--- src/rtl/adc_input_capture_ctrl.sv ---
// ADC input capture sequencer: arms on start, optionally waits for a trigger,
// then streams exactly dsize samples (ADC or test ramp) out over AXI4-Stream.
//
// state     | meaning
// ----------+-----------------------------------------------------------
// S_IDLE    | waiting for an accepted start (dsize != 0)
// S_ARM     | start latched; waiting for trigger (or straight through)
// S_CAPTURE | loading strobed samples into the output register
// S_DRAIN   | last beat loaded; waiting for its handshake
// S_DONE    | one cycle; sets the packet-complete flag
module adc_input_capture_ctrl #(
    parameter int DATA_W = 16,
    parameter int CNT_W  = 32
) (
    input  logic              ACLK,
    input  logic              ARESETN,
    input  logic              start,
    input  logic              abort,
    input  logic              cr_test,
    input  logic              trig_en,
    input  logic              trig,
    input  logic [CNT_W-1:0]  dsize,
    input  logic [DATA_W-1:0] adc_data,
    input  logic              adc_valid,
    output logic [DATA_W-1:0] M_AXIS_TDATA,
    output logic              M_AXIS_TVALID,
    output logic              M_AXIS_TLAST,
    input  logic              M_AXIS_TREADY,
    output logic              sr_pc,
    input  logic              sr_pc_clr,
    output logic              overflow,
    output logic              busy
);

    typedef enum logic [2:0] {
        S_IDLE    = 3'd0,
        S_ARM     = 3'd1,
        S_CAPTURE = 3'd2,
        S_DRAIN   = 3'd3,
        S_DONE    = 3'd4
    } state_t;

    state_t            state_q;
    logic [CNT_W-1:0]  remaining_q;
    logic [DATA_W-1:0] ramp_q;
    logic [DATA_W-1:0] tdata_q;
    logic              tvalid_q;
    logic              tlast_q;
    logic              pc_q;
    logic              ovf_q;
    logic              test_q;
    logic              trig_en_q;

    logic              out_free;
    logic              handshake;
    logic              last_load;
    logic [DATA_W-1:0] sample;

    // The output register can take a new sample when empty or emptying this cycle.
    assign out_free  = !tvalid_q || M_AXIS_TREADY;
    assign handshake = tvalid_q && M_AXIS_TREADY;
    assign last_load = (remaining_q == CNT_W'(1));
    assign sample    = test_q ? ramp_q : adc_data;

    always_ff @(posedge ACLK) begin
        if (!ARESETN) begin
            state_q     <= S_IDLE;
            remaining_q <= '0;
            ramp_q      <= '0;
            tdata_q     <= '0;
            tvalid_q    <= 1'b0;
            tlast_q     <= 1'b0;
            pc_q        <= 1'b0;
            ovf_q       <= 1'b0;
            test_q      <= 1'b0;
            trig_en_q   <= 1'b0;
        end else if (abort && (state_q != S_IDLE)) begin
            state_q  <= S_IDLE;
            tvalid_q <= 1'b0;
            tlast_q  <= 1'b0;
        end else begin
            case (state_q)
                S_IDLE: begin
                    if (start && !abort && (dsize != '0)) begin
                        remaining_q <= dsize;
                        test_q      <= cr_test;
                        trig_en_q   <= trig_en;
                        ramp_q      <= '0;
                        ovf_q       <= 1'b0;
                        state_q     <= S_ARM;
                    end
                end
                S_ARM: begin
                    if (!trig_en_q || trig) begin
                        state_q <= S_CAPTURE;
                    end
                end
                S_CAPTURE: begin
                    if (adc_valid) begin
                        if (test_q) begin
                            ramp_q <= ramp_q + DATA_W'(1);
                        end
                        if (out_free) begin
                            tdata_q     <= sample;
                            tvalid_q    <= 1'b1;
                            tlast_q     <= last_load;
                            remaining_q <= remaining_q - CNT_W'(1);
                            if (last_load) begin
                                state_q <= S_DRAIN;
                            end
                        end else begin
                            ovf_q <= 1'b1;
                        end
                    end else if (handshake) begin
                        tvalid_q <= 1'b0;
                        tlast_q  <= 1'b0;
                    end
                end
                S_DRAIN: begin
                    if (handshake && tlast_q) begin
                        tvalid_q <= 1'b0;
                        tlast_q  <= 1'b0;
                        state_q  <= S_DONE;
                    end
                end
                S_DONE: begin
                    state_q <= S_IDLE;
                end
                default: begin
                    state_q <= S_IDLE;
                end
            endcase

            // Completion takes priority over a simultaneous read-to-clear.
            if (state_q == S_DONE) begin
                pc_q <= 1'b1;
            end else if (sr_pc_clr) begin
                pc_q <= 1'b0;
            end
        end
    end

    assign M_AXIS_TDATA  = tdata_q;
    assign M_AXIS_TVALID = tvalid_q;
    assign M_AXIS_TLAST  = tlast_q;
    assign sr_pc         = pc_q;
    assign overflow      = ovf_q;
    assign busy          = (state_q != S_IDLE);

endmodule

--- config.mk ---
export PLATFORM = ihp-sg13g2
export DESIGN_NAME = adc_input_capture_ctrl
export DESIGN_NICKNAME = d
export VERILOG_FILES = /design/src/rtl/adc_input_capture_ctrl.sv
export SDC_FILE = /design/constraint.sdc
export NUM_CORES = 1
export LEC_CHECK = 0
export BUFFER_PORTS_ARGS = -buffer_cell sg13g2_buf_2
export CAP_MARGIN = 20
export CORE_ASPECT_RATIO = 1.25
export CORE_MARGIN = 20
export CORE_UTILIZATION = 60
export DETAILED_ROUTE_END_ITERATION = 8
export PLACE_DENSITY_LB_ADDON = 0.3
export REMOVE_ABC_BUFFERS = 1
export SYNTH_ARGS = -nofsm -noshare
export SYNTH_HDL_FRONTEND = slang
export SYNTH_SLANG_ARGS = --single-unit
--- constraint.sdc ---
create_clock -name ACLK -period 2.45 [get_ports ACLK]
set_input_delay 0.49 -clock ACLK [delete_from_list [all_inputs] [get_ports ACLK]]
set_output_delay 0.49 -clock ACLK [all_outputs]
set_load 0.1 [all_outputs]
==> Word level (Yosys, flattened, before mapping) <==
Index checks and enable logic that the tools add are counted.
{ "word_totals": {"register_bits": 73, "inputBits": 58, "out_inout_bits": 21, "word_cells": 84} }
{ "classes": {"n_addsub": 2, "eq_ne": 15, "muxes": 30, "bitwise": 2, "reduce_logical": 25} }
{ "op_table": {"columns": ["op", "count"], "rows": [
  ["two-way mux 32 bit", 3],
  ["two-way mux 16 bit", 4],
  ["one-hot mux 32 bit (2 select lines)", 1],
  ["== test 32 x 1 -> 1 bit, second input constant", 1],
  ["one-hot mux 16 bit (2 select lines)", 1],
  ["nonzero test 32 bit", 1],
  ["subtractor 32 x 1 -> 32 bit, second input constant", 1],
  ["two-way mux 3 bit", 6],
  ["adder 16 x 1 -> 16 bit, second input constant", 1],
  ["inequality test 2 bit, second input constant", 8],
  ["AND reduction 5 bit", 3],
  ["one-hot mux 3 bit (4 select lines)", 1],
  ["two-way mux 1 bit", 11],
  ["AND reduction 4 bit", 2],
  ["== test 3 x 2 -> 1 bit, second input constant", 2],
  ["inequality test 3 bit, second input constant", 2],
  ["one-hot mux 1 bit (2 select lines)", 3],
  ["AND reduction 6 bit", 1],
  ["nonzero test 2 bit", 3],
  ["logical AND 1 bit", 5],
  ["== test 3 x 1 -> 1 bit, second input constant", 1],
  ["== test 3 bit, second input constant", 1],
  ["logical NOT 1 bit", 3],
  ["logical NOT 3 bit", 1],
  ["6 further kinds", 8]
]} }

==> Longest topological paths before layout <==
Gate-level depths: netlist (run 1).
{ "depth": {"word_depth": 5, "depth_mapped": 10, "mapped_depth_nobuf": 6} }

==> Worst setup path after synthesis (run 1) <==
Ideal clock, no wire load.
{ "synth_path": {"path_type": "in2reg", "start": "in dsize[27]", "end": "reg remaining_q[24]", "setup_time_ps": 117, "arrival_ps": 1481, "t_required_ps": 2333, "setup_slack_ps": 852, "path_stages": 8, "path_buffers": 2, "cell_sequence": "nor4_1 > and4_1 > nand3_1 > and3_1 > buf_1 > buf_1 > o21ai_1 > a21o_1"} }
{ "synth_between": {"elab_chain_cells": 4} }
{ "synth_lines": {"columns": ["item", "line_no", "source"], "rows": [
  ["start, declared", "22", "input logic [CNT_W-1:0] dsize,"],
  ["nonzero test 32 bit", "84", "if (start && !abort && (dsize != '0)) begin"],
  ["logical AND 1 bit", "84", null],
  ["inequality test 2 bit (no source line)", null, null],
  ["AND reduction 5 bit (no source line)", null, null],
  ["end signal, assigned", "85", "remaining_q <= dsize;"],
  ["end signal, assigned", "107", "remaining_q <= remaining_q - CNT_W'(1);"],
  ["end, declared", "44", "logic [CNT_W-1:0] remaining_q;"]
]} }
No other way between the ends.
A chain may end at the register's enable or synchronous reset.

==> Worst setup path in the final report (run 1) <==
{ "layout_path": {"start": "reg remaining_q[6]", "end": "reg remaining_q[30]"} }
{ "layout_between": {"elab_chain_cells": 4} }
{ "layout_lines": {"columns": ["item", "line_no", "source"], "rows": [
  ["subtractor 32 x 1 -> 32 bit", "107", null],
  ["two-way mux 32 bit", "103", "if (out_free) begin"],
  ["two-way mux 32 bit", "99", "if (adc_valid) begin"],
  ["one-hot mux 32 bit (2 select lines)", "82", "case (state_q)"]
]} }
No other way between the ends. The select of a mux whose other input is x is not followed.

==> results of run 1 <==
-- per-stage QoR --
step	power [W]	utilization	cells	hold slack, ns	setup slack (ns)
final	0.00338	0.741	779	0.310	0.703
after global routing	0.00351	0.741	779	0.327	0.570
after CTS	0.00338	0.741	779	0.309	0.737
after detailed placement	0.00254	0.710	755	0.300	0.449
after global placement	0.00252	0.710	755	0.296	0.515
after floorplan	0.00231	-	627	0.284	0.568
-- placed cells by master, fill, tap and decap left out --
| cell | instances |
|---|---|
| o21ai_1 | 82 |
| buf_2 | 81 |
| dfrbpq_1 | 73 |
| tiehi | 73 |
| a21oi_1 | 73 |
| nand2_1 | 67 |
| nor2_1 | 50 |
| buf_1 | 46 |
| inv_1 | 26 |
| nor3_1 | 24 |
| nor2b_1 | 20 |
| nand3_1 | 18 |
| buf_8 | 17 |
| and2_1 | 16 |
| nand4_1 | 15 |
| nor4_1 | 14 |
| nand2b_1 | 13 |
| a21o_1 | 13 |
| mux2_1 | 9 |
| a22oi_1 | 7 |
| or3_1 | 6 |
| or2_1 | 6 |
| and4_1 | 5 |
| and3_1 | 5 |
| nor4_2 | 5 |
| or4_1 | 4 |
| nand3b_1 | 3 |
| nor3_2 | 2 |
| a221oi_1 | 2 |
| nor2_2 | 1 |
| xnor2_1 | 1 |
| a21oi_2 | 1 |
| buf_4 | 1 |
-- per-layer routing --
layer	track usage	up-vias
Metal1	-	2441
Metal2	0.292	2259
Metal3	0.126	255
Metal4	0.00859	0
Metal5	0	-
-- cell families after synthesis --
group | after synthesis
compound gates | 178
xor+xnor | 1
buf+inv | 71
flops | 73
mux | 9
other cells | 1
simple gates | 274
-- area by class of cell --
class | count | share of cell area
Sequential cell | 73 | 0.354
Timing Repair Buffer | 128 | 0.108
Clock buffer | 17 | 0.0388
Clock inverter | 7 | 0.00377
Multi-Input combinational cell | 462 | 0.433
Tie cell | 73 | 0.0524
Inverter | 19 | 0.0102
-- worst max path at each step --
stage | startpoint | end | slack, ns | cells past startpoint
floorplan | M_AXIS_TREADY | remaining_q[30] | 0.57 | 6
global placement | dsize[30] | ramp_q[15] | 0.52 | 7
detailed placement | dsize[19] | ramp_q[15] | 0.45 | 7
CTS | state_q[1] | busy | 0.74 | 3
global route | remaining_q[6] | remaining_q[28] | 0.57 | 6
finish | remaining_q[6] | remaining_q[30] | 0.70 | 6
-- state kept, by name (all words and copies together), names as in the netlist --
| name | cells |
|---|---|
| remaining_q | 32 |
| M_AXIS_TDATA | 16 |
| ramp_q | 16 |
| state_q | 3 |
| M_AXIS_TLAST | 1 |
| M_AXIS_TVALID | 1 |
| overflow | 1 |
| sr_pc | 1 |
| test_q | 1 |
| trig_en_q | 1 |
-- worst min-delay path, stage by stage (launching register included) --
cell and delay (ns):
dfrbpq_1 0.18, o21ai_1 0.04, a21oi_1 0.05
-- power by group through the flow --
| stage | Combinational [W] | Sequential [W] | Clock [W] |
|---|---|---|---|
| 3_3_place_gp | 0.000726 | 0.00179 | 0 |
| 6_report | 0.000764 | 0.00178 | 0.000834 |
| 3_5_place_dp | 0.000745 | 0.00180 | 0 |
| 5_1_grt | 0.000838 | 0.00179 | 0.000887 |
| 2_1_floorplan | 0.000472 | 0.00184 | 0 |
| 4_1_cts | 0.000751 | 0.00178 | 0.000847 |
==> results.toml, run 1 <==
[yosys]
synth_cells = 607
yosys_warnings = 1
post_synth_num_cell_types = 32
synth-compound-area-share = 0.200
synth.mux.area_fraction = 0.0193
netlist.area_leader.share = 0.422
yosys.area.top_type = "dfrbpq_1"
ys_seq_area_frac = 0.422
synth_commonest_cells = "o21ai_1 (82), a21oi_1 (73), dfrbpq_1 (73)"
synth.most_common_cell = "o21ai_1"
syn_area_um2 = 8470
syn_avg_cell_area_um2 = 14.0
yosys.area_share.simple = 0.296
synth-seq-cells = 73
synth_comb_area_leader = "simple AND/OR/NAND/NOR gates"
synthTopCellsByArea = "dfrbpq_1 (42%), o21ai_1 (8.8%), a21oi_1 (7.8%)"
synth_ff_type = "dfrbpq_1"
synth-xor-area-share = 0.00171

[pwr]
ir_drop_mv = 6.68
power.density_nw_per_um2 = 335
sw_frac_of_total = 0.266
p_comb_frac = 0.226
clkPwrFrac = 0.247
p_leak_nw = 269
p_sw_w = 0.000898
power_frac_seq = 0.527
internal-power_w = 0.00248

[clocking]
tritoncts = "done"
clock_path_buffers = 2
cts-buffers-inserted = 17
post-cts-setup-buffers = 0
cts.htree.levels = 4
ctsResizeCount = 0
cts_sinks = 73
hold_buffers = 0
clk_latency_ns = 0.33
clkTransAtPathRegs_ns = 0.03
cts-root-buf = "buf_4"

[run_status]
violations = "fanout limit"
status = "finished, violations left"

[timing]
hold_viol = 0
worst_pin_slew_ns = 0.460
final.min_clock_period_ns = 1.75
fin_crit_sh = 0.713
drv_slew = 0
fmax_mhz = 572
fin_skew_ns = 0.00650
setup_tns_ns = 0
drv_fanout = 1
slew_headroom = 0.816
setup_violations = 0
rsz0062_at_grt = "false"

[critical_path]
path_cells = "nor4_2 -> nand4_1 -> nor4_2 -> a21oi_2 -> o21ai_1 -> and3_1"
worstPathArrival_ns = 1.97
endpoint_kind = "flop"
cp_data_required_time_ns = 2.67
max_stage_delay_ns = 0.42
crit_slowest_cell = "nor4_2"
path_buf_inv = 0
worstSetupPathType = "reg2reg"
reg2reg_depth = 6
crit_fanout = 7
r2r_start = "remaining_q[6]"
r2r_slack_ns = 0.70
crit_top_cell = "nor4_2"
r2r_end = "remaining_q[30]"
cp-start-kind = "flop"
crit_family = "simple AND/OR/NAND/NOR gates"

[route]
wl_metal3_um = 6740
metal2Wirelength_um = 10300
antenna_left = 0
vias = 4955
drc = 0
wl_per_cell_um = 23.7
drt_wl_total_um = 18500
firstDrtPassIters = 4
metal4_length_um = 1480
viasPerCell = 6.36
drt_iter0_drc = 388
top_layer_used = "Metal4"

[place]
placed_area_um2 = 9680
dp.final_hpwl_um = 14800
port-buffer-count = 78
place_congestion = 0.509

[global_route]
grt_pass1_wl_um = 30100
grt.overflow.total = 0
grt_max_degree = 17
antenna_found_initial = 0
grt_pass1_vias = 4711
grtUsageTotal = 0.102

[hold_path]
min_from = "remaining_q[16]"
whs_path_depth = 2
hold_path_class = "reg2reg"
whs_endpoint = "remaining_q[16]"

[layout]
fill_cells = 655
n_antenna_cell = 0
design_area_um2 = 10100
area_growth_pct = 19.3
seq_area_um2 = 3580
nets = 832
multi_input_area_um2 = 4370
drive_above_1_share = 0.139

[die]
chipWidth_um = 146
die-area_um2 = 25300
tapCellCount = 0
die_y_um = 173
num_rows = 34
core_area_um2 = 13600
io_pins = 79
initial_utilization = 0.621

[job]
max_cap_viol_count = 0
Power figures use the tool's default switching activity.
==> inputs of run 2 (changes only) <==
--- a/config.mk
+++ b/config.mk
@@ -9,7 +9,7 @@
 export CAP_MARGIN = 20
 export CORE_ASPECT_RATIO = 1.25
 export CORE_MARGIN = 20
-export CORE_UTILIZATION = 60
+export CORE_UTILIZATION = 58
 export DETAILED_ROUTE_END_ITERATION = 8
 export PLACE_DENSITY_LB_ADDON = 0.3
 export REMOVE_ABC_BUFFERS = 1
==> constraint.sdc (replaced) <==
create_clock -name ACLK -period 1.7 [get_ports ACLK]
set_input_delay 0.34 -clock ACLK [delete_from_list [all_inputs] [get_ports ACLK]]
set_output_delay 0.34 -clock ACLK [all_outputs]
set_load 0.1 [all_outputs]
==> run 2 against run 1 <==
  * The run still ends with fanout limit unresolved
  * Sequential share of layout area fell by 1.1 points
  * Die area increased by 2.6%
  * First-iteration DRC count decreased by 4.9%
  * Worst hold slack got worse by 0.081 ns
  * Register-to-register slack got worse by 0.48 ns
  * Maximum frequency grew 19%
  * Combinational power up 54%
  * Sequential power rose by 44%
  * Flip-flop and latch count is the same
  * Clock power rose by 45%
  * Critical path type unchanged
  * Largest power group unchanged
  * Highest routed layer unchanged
==> results.toml, run 2 (synthesis gave the netlist of run 1 again) <==
[die]
num_rows = 35
die_y_um = 175
tapCellCount = 0
die-area_um2 = 25900
io_pins = 79
core_area_um2 = 14200
chipWidth_um = 148
initial_utilization = 0.595

[timing]
worst_pin_slew_ns = 0.333
rsz0062_at_grt = "false"
drv_slew = 0
fin_skew_ns = 0.00464
setup_tns_ns = 0
fin_crit_sh = 0.867
hold_viol = 0
setup_violations = 0
final.min_clock_period_ns = 1.47
drv_fanout = 1
slew_headroom = 0.867
fmax_mhz = 678

[critical_path]
endpoint_kind = "flop"
crit_fanout = 5
cp-start-kind = "flop"
crit_slowest_cell = "nor4_2"
worstSetupPathType = "reg2reg"
cp_data_required_time_ns = 1.92
r2r_slack_ns = 0.23
worstPathArrival_ns = 1.69
max_stage_delay_ns = 0.27
path_cells = "nand3_1 -> nor4_2 -> and4_1 -> nand4_1 -> nor2_1 -> mux2_1"

[pwr]
power.density_nw_per_um2 = 476
p_leak_nw = 293
power_frac_seq = 0.518
p_comb_frac = 0.238
p_sw_w = 0.00131
sw_frac_of_total = 0.265
clkPwrFrac = 0.244
ir_drop_mv = 8.14
internal-power_w = 0.00364

[hold_path]
hold_path_class = "in2reg"

[route]
vias = 4930
drc = 0
viasPerCell = 6.13
metal2Wirelength_um = 10200
drt_wl_total_um = 18200
drt_iter0_drc = 369
firstDrtPassIters = 4
antenna_left = 0
wl_per_cell_um = 22.6
metal4_length_um = 1280
wl_metal3_um = 6730

[layout]
nets = 857
fin_cells = 804
layout_common_cells = "buf_2 (86), o21ai_1 (82), dfrbpq_1 (73), tiehi (73), a21oi_1 (73)"
regMostFlops = "remaining_q"
n_antenna_cell = 0
drive_above_1_share = 0.154
mostFrequentLayoutCell = "buf_2"
area_growth_pct = 23.1
largest_register_ffs = 32

[clocking]
clkTransAtPathRegs_ns = 0.03
cts-root-buf = "buf_4"
cts.htree.levels = 4
ctsResizeCount = 0
tritoncts = "done"
clock_path_buffers = 2
cts_sinks = 73
hold_buffers = 0
cts-buffers-inserted = 17
post-cts-setup-buffers = 0
clk_latency_ns = 0.33

[job]
max_cap_viol_count = 0

[place]
place_congestion = 0.521
dp.final_hpwl_um = 14600
port-buffer-count = 78
dpl.cell_count = 780

[global_route]
grt_max_degree = 17
antenna_found_initial = 0
grt_pass1_vias = 4574
grt.overflow.total = 0
grtUsageTotal = 0.0972
grt_pass1_wl_um = 29100

[run_status]
status = "finished, violations left"
violations = "fanout limit"
## run 2: changes by cell type in the layout (fill, tap and decap cells not counted), sizes merged
cell	previous run	this run
buf	145	170
## run 2: path summary, 6_finish.rpt
check        cells after the start       from            end
max                              6  ramp_q[4]     ramp_q[15]
min reg2reg                      2   overflow       overflow
max reg2reg                      6  ramp_q[4]     ramp_q[15]
min                              3  adc_valid  M_AXIS_TVALID
## run 2: cell type report
type / instances / area (um2)
Multi-Input combinational cell: 462 / 4370
Inverter: 19 / 103
Clock buffer: 17 / 392
Fill cell: 687 / 3800
Tie cell: 73 / 530
Sequential cell: 73 / 3580
Timing Repair Buffer: 153 / 1410
Clock inverter: 7 / 38.1
## run 2: power groups by stage
stage / registers, W / logic, W / clock network (W)
global route: 0.00258 / 0.00129 / 0.00130
CTS: 0.00257 / 0.00116 / 0.00123
finish: 0.00257 / 0.00118 / 0.00121
detailed placement: 0.00259 / 0.00116 / 0
global placement: 0.00259 / 0.00113 / 0
floorplan: 0.00265 / 0.000680 / 0
## run 2: per-layer routing
metal | share of wire | GRT usage
Metal3 | 0.37 | 0.125
Metal5 | 0 | 0
Metal2 | 0.56 | 0.278
Metal4 | 0.070 | 0.00462
## run 2: critical path: cells and delay by family, from the launching register on
kind | cells | cell delay [ns]
simple gates | 5 | 0.96
flops | 1 | 0.23
mux | 1 | 0.17
## run 2: per-stage QoR
| stage | setup slack (ns) | hold WS, ns | util | cell area [um2] | power [W] |
|---|---|---|---|---|---|
| after floorplan | -0.162 | 0.284 | - | 8580 | 0.00333 |
| after global placement | -0.0493 | 0.295 | 0.702 | 9990 | 0.00371 |
| after detailed placement | -0.0421 | 0.311 | 0.702 | 9990 | 0.00375 |
| after CTS | 0.231 | 0.207 | 0.733 | 10400 | 0.00496 |
| after global routing | 0.121 | 0.206 | 0.733 | 10400 | 0.00517 |
| final | 0.226 | 0.229 | 0.733 | 10400 | 0.00496 |
==> inputs of run 3 (changes only) <==
--- a/config.mk
+++ b/config.mk
@@ -9,7 +9,8 @@
 export CAP_MARGIN = 20
 export CORE_ASPECT_RATIO = 1.25
 export CORE_MARGIN = 20
-export CORE_UTILIZATION = 58
+export CORE_UTILIZATION = 59
+export CTS_BUF_LIST = sg13g2_buf_8
 export DETAILED_ROUTE_END_ITERATION = 8
 export PLACE_DENSITY_LB_ADDON = 0.3
 export REMOVE_ABC_BUFFERS = 1
==> run 3 against run 2 <==
  * The flow still finishes with violations (fanout limit)
  * Core utilization up 2.3 points
  * Clock power about the same
  * Via count down 0.22%
  * Final cell count down 0.25%
  * Clock skew down 0.0019 ns
  * Register-to-register slack about the same
  * Global-route usage up 0.26 points
  * Worst hold slack better by 0.078 ns
  * Die area down 1.3%
  * Maximum frequency down 7.0%
  * Total power about the same
  * Flip-flop and latch count unchanged
  * Critical endpoint unchanged
  * Highest routed layer unchanged
==> results.toml, run 3 (synthesis gave the netlist of run 1 again) <==
[clocking]
clock_path_buffers = 2
cts-root-buf = "buf_8"
cts-buffers-inserted = 17
ctsResizeCount = 0
cts.htree.levels = 4
tritoncts = "done"
clk_latency_ns = 0.23
clkTransAtPathRegs_ns = 0.03
post-cts-setup-buffers = 0
hold_buffers = 0
cts_sinks = 73

[timing]
worst_pin_slew_ns = 0.361
fin_skew_ns = 0.00273
drv_fanout = 1
slew_headroom = 0.856
hold_viol = 0
setup_slack_ns = 0.115
fmax_mhz = 631
drv_slew = 0
final.min_clock_period_ns = 1.58
fin_crit_sh = 0.932
setup_violations = 0
rsz0062_at_grt = "false"

[layout]
mostFrequentLayoutCell = "buf_2"
drive_above_1_share = 0.148
area_growth_pct = 22.2
regMostFlops = "remaining_q"
layout_common_cells = "buf_2 (86), o21ai_1 (82), dfrbpq_1 (73), tiehi (73), a21oi_1 (73)"
fin_util = 0.756
fill_cells = 656
nets = 855
n_antenna_cell = 0
largest_register_ffs = 32
fin_cells = 802

[place]
dp.final_hpwl_um = 14900
place_congestion = 0.522
port-buffer-count = 78
post-place-ws_ns = -0.0883
dpl.cell_count = 778

[critical_path]
worstSetupPathType = "in2reg"
worstPathArrival_ns = 1.69
crit_fanout = 7
cp-start-kind = "primary input"
endpoint_kind = "flop"
cp_data_required_time_ns = 1.81

[die]
tapCellCount = 0
die_y_um = 174
die-area_um2 = 25600
core_area_um2 = 13700
chipWidth_um = 147
initial_utilization = 0.618
num_rows = 34
io_pins = 79

[pwr]
fin_total_pwr_w = 0.00496
p_leak_nw = 262
power.density_nw_per_um2 = 479
ir_drop_mv = 16.7

[global_route]
grt_pass1_vias = 4683
antenna_found_initial = 0
grt_max_degree = 17
grtUsageTotal = 0.0997
grt_pass1_wl_um = 29600
grt.overflow.total = 0

[route]
wl_per_cell_um = 23.1
viasPerCell = 6.13
drt_wl_total_um = 18500
vias = 4919
drc = 0
firstDrtPassIters = 7
drt_iter0_drc = 338
antenna_left = 0

[run_status]
status = "finished, violations left"
violations = "fanout limit"

[hold_path]
hold_path_class = "reg2reg"

[job]
max_cap_viol_count = 0
## run 3: cell types whose count changed in the layout (fill, tap and decap cells not counted)
cell / delta
buf_8: -2
buf_4: -3
buf_1: +3
## run 3: critical path, stage by stage
cell and delay, ns:
buf_2 0.06, nor4_1 0.33, nand4_1 0.29, o21ai_1 0.14
buf_2 0.12, and2_1 0.19, and2_1 0.13, mux2_1 0.09
## run 3: layout make-up
cell class                      count  area, um2  share of cell area
Clock buffer                       17        401              0.0387
Clock inverter                      7       38.1             0.00368
Inverter                           19        103             0.00999
Multi-Input combinational cell    462       4370               0.423
Sequential cell                    73       3580               0.345
Tie cell                           73        530              0.0512
Timing Repair Buffer              151       1330               0.128
## run 3: final timing paths
check	from	endpoint	slack, ns	depth (start not counted)
max	dsize[3]	ramp_q[15]	0.12	8
min	overflow	overflow	0.31	2
max reg2reg	remaining_q[8]	remaining_q[29]	0.23	7
min reg2reg	overflow	overflow	0.31	2
## run 3: routing by layer
layer / vias up / GRT usage / part of all wire / routed length, um
Metal2: 2217 / 0.283 / 0.57 / 10500
Metal5: - / 0 / 0 / 0
Metal3: 200 / 0.128 / 0.37 / 6800
Metal4: 0 / 0.00676 / 0.064 / 1190
Metal1: 2502 / - / - / -
## run 3: power breakdown
part	total [W]	switching [W]	internal, W
clock	0.00122	0.000481	0.000739
sequential	0.00257	0.0000806	0.00249
combinational	0.00116	0.000745	0.000419
total	0.00496	0.00131	0.00365
## run 3: metrics by stage
stage / hold WS (ns) / instance area [um2] / setup TNS [ns]
2_1_floorplan: 0.284 / 8580 / -4.64
3_3_place_gp: 0.292 / 9910 / -0.102
3_5_place_dp: 0.302 / 9910 / -0.682
4_1_cts: 0.309 / 10400 / 0
5_1_grt: 0.306 / 10400 / 0
6_report: 0.307 / 10400 / 0
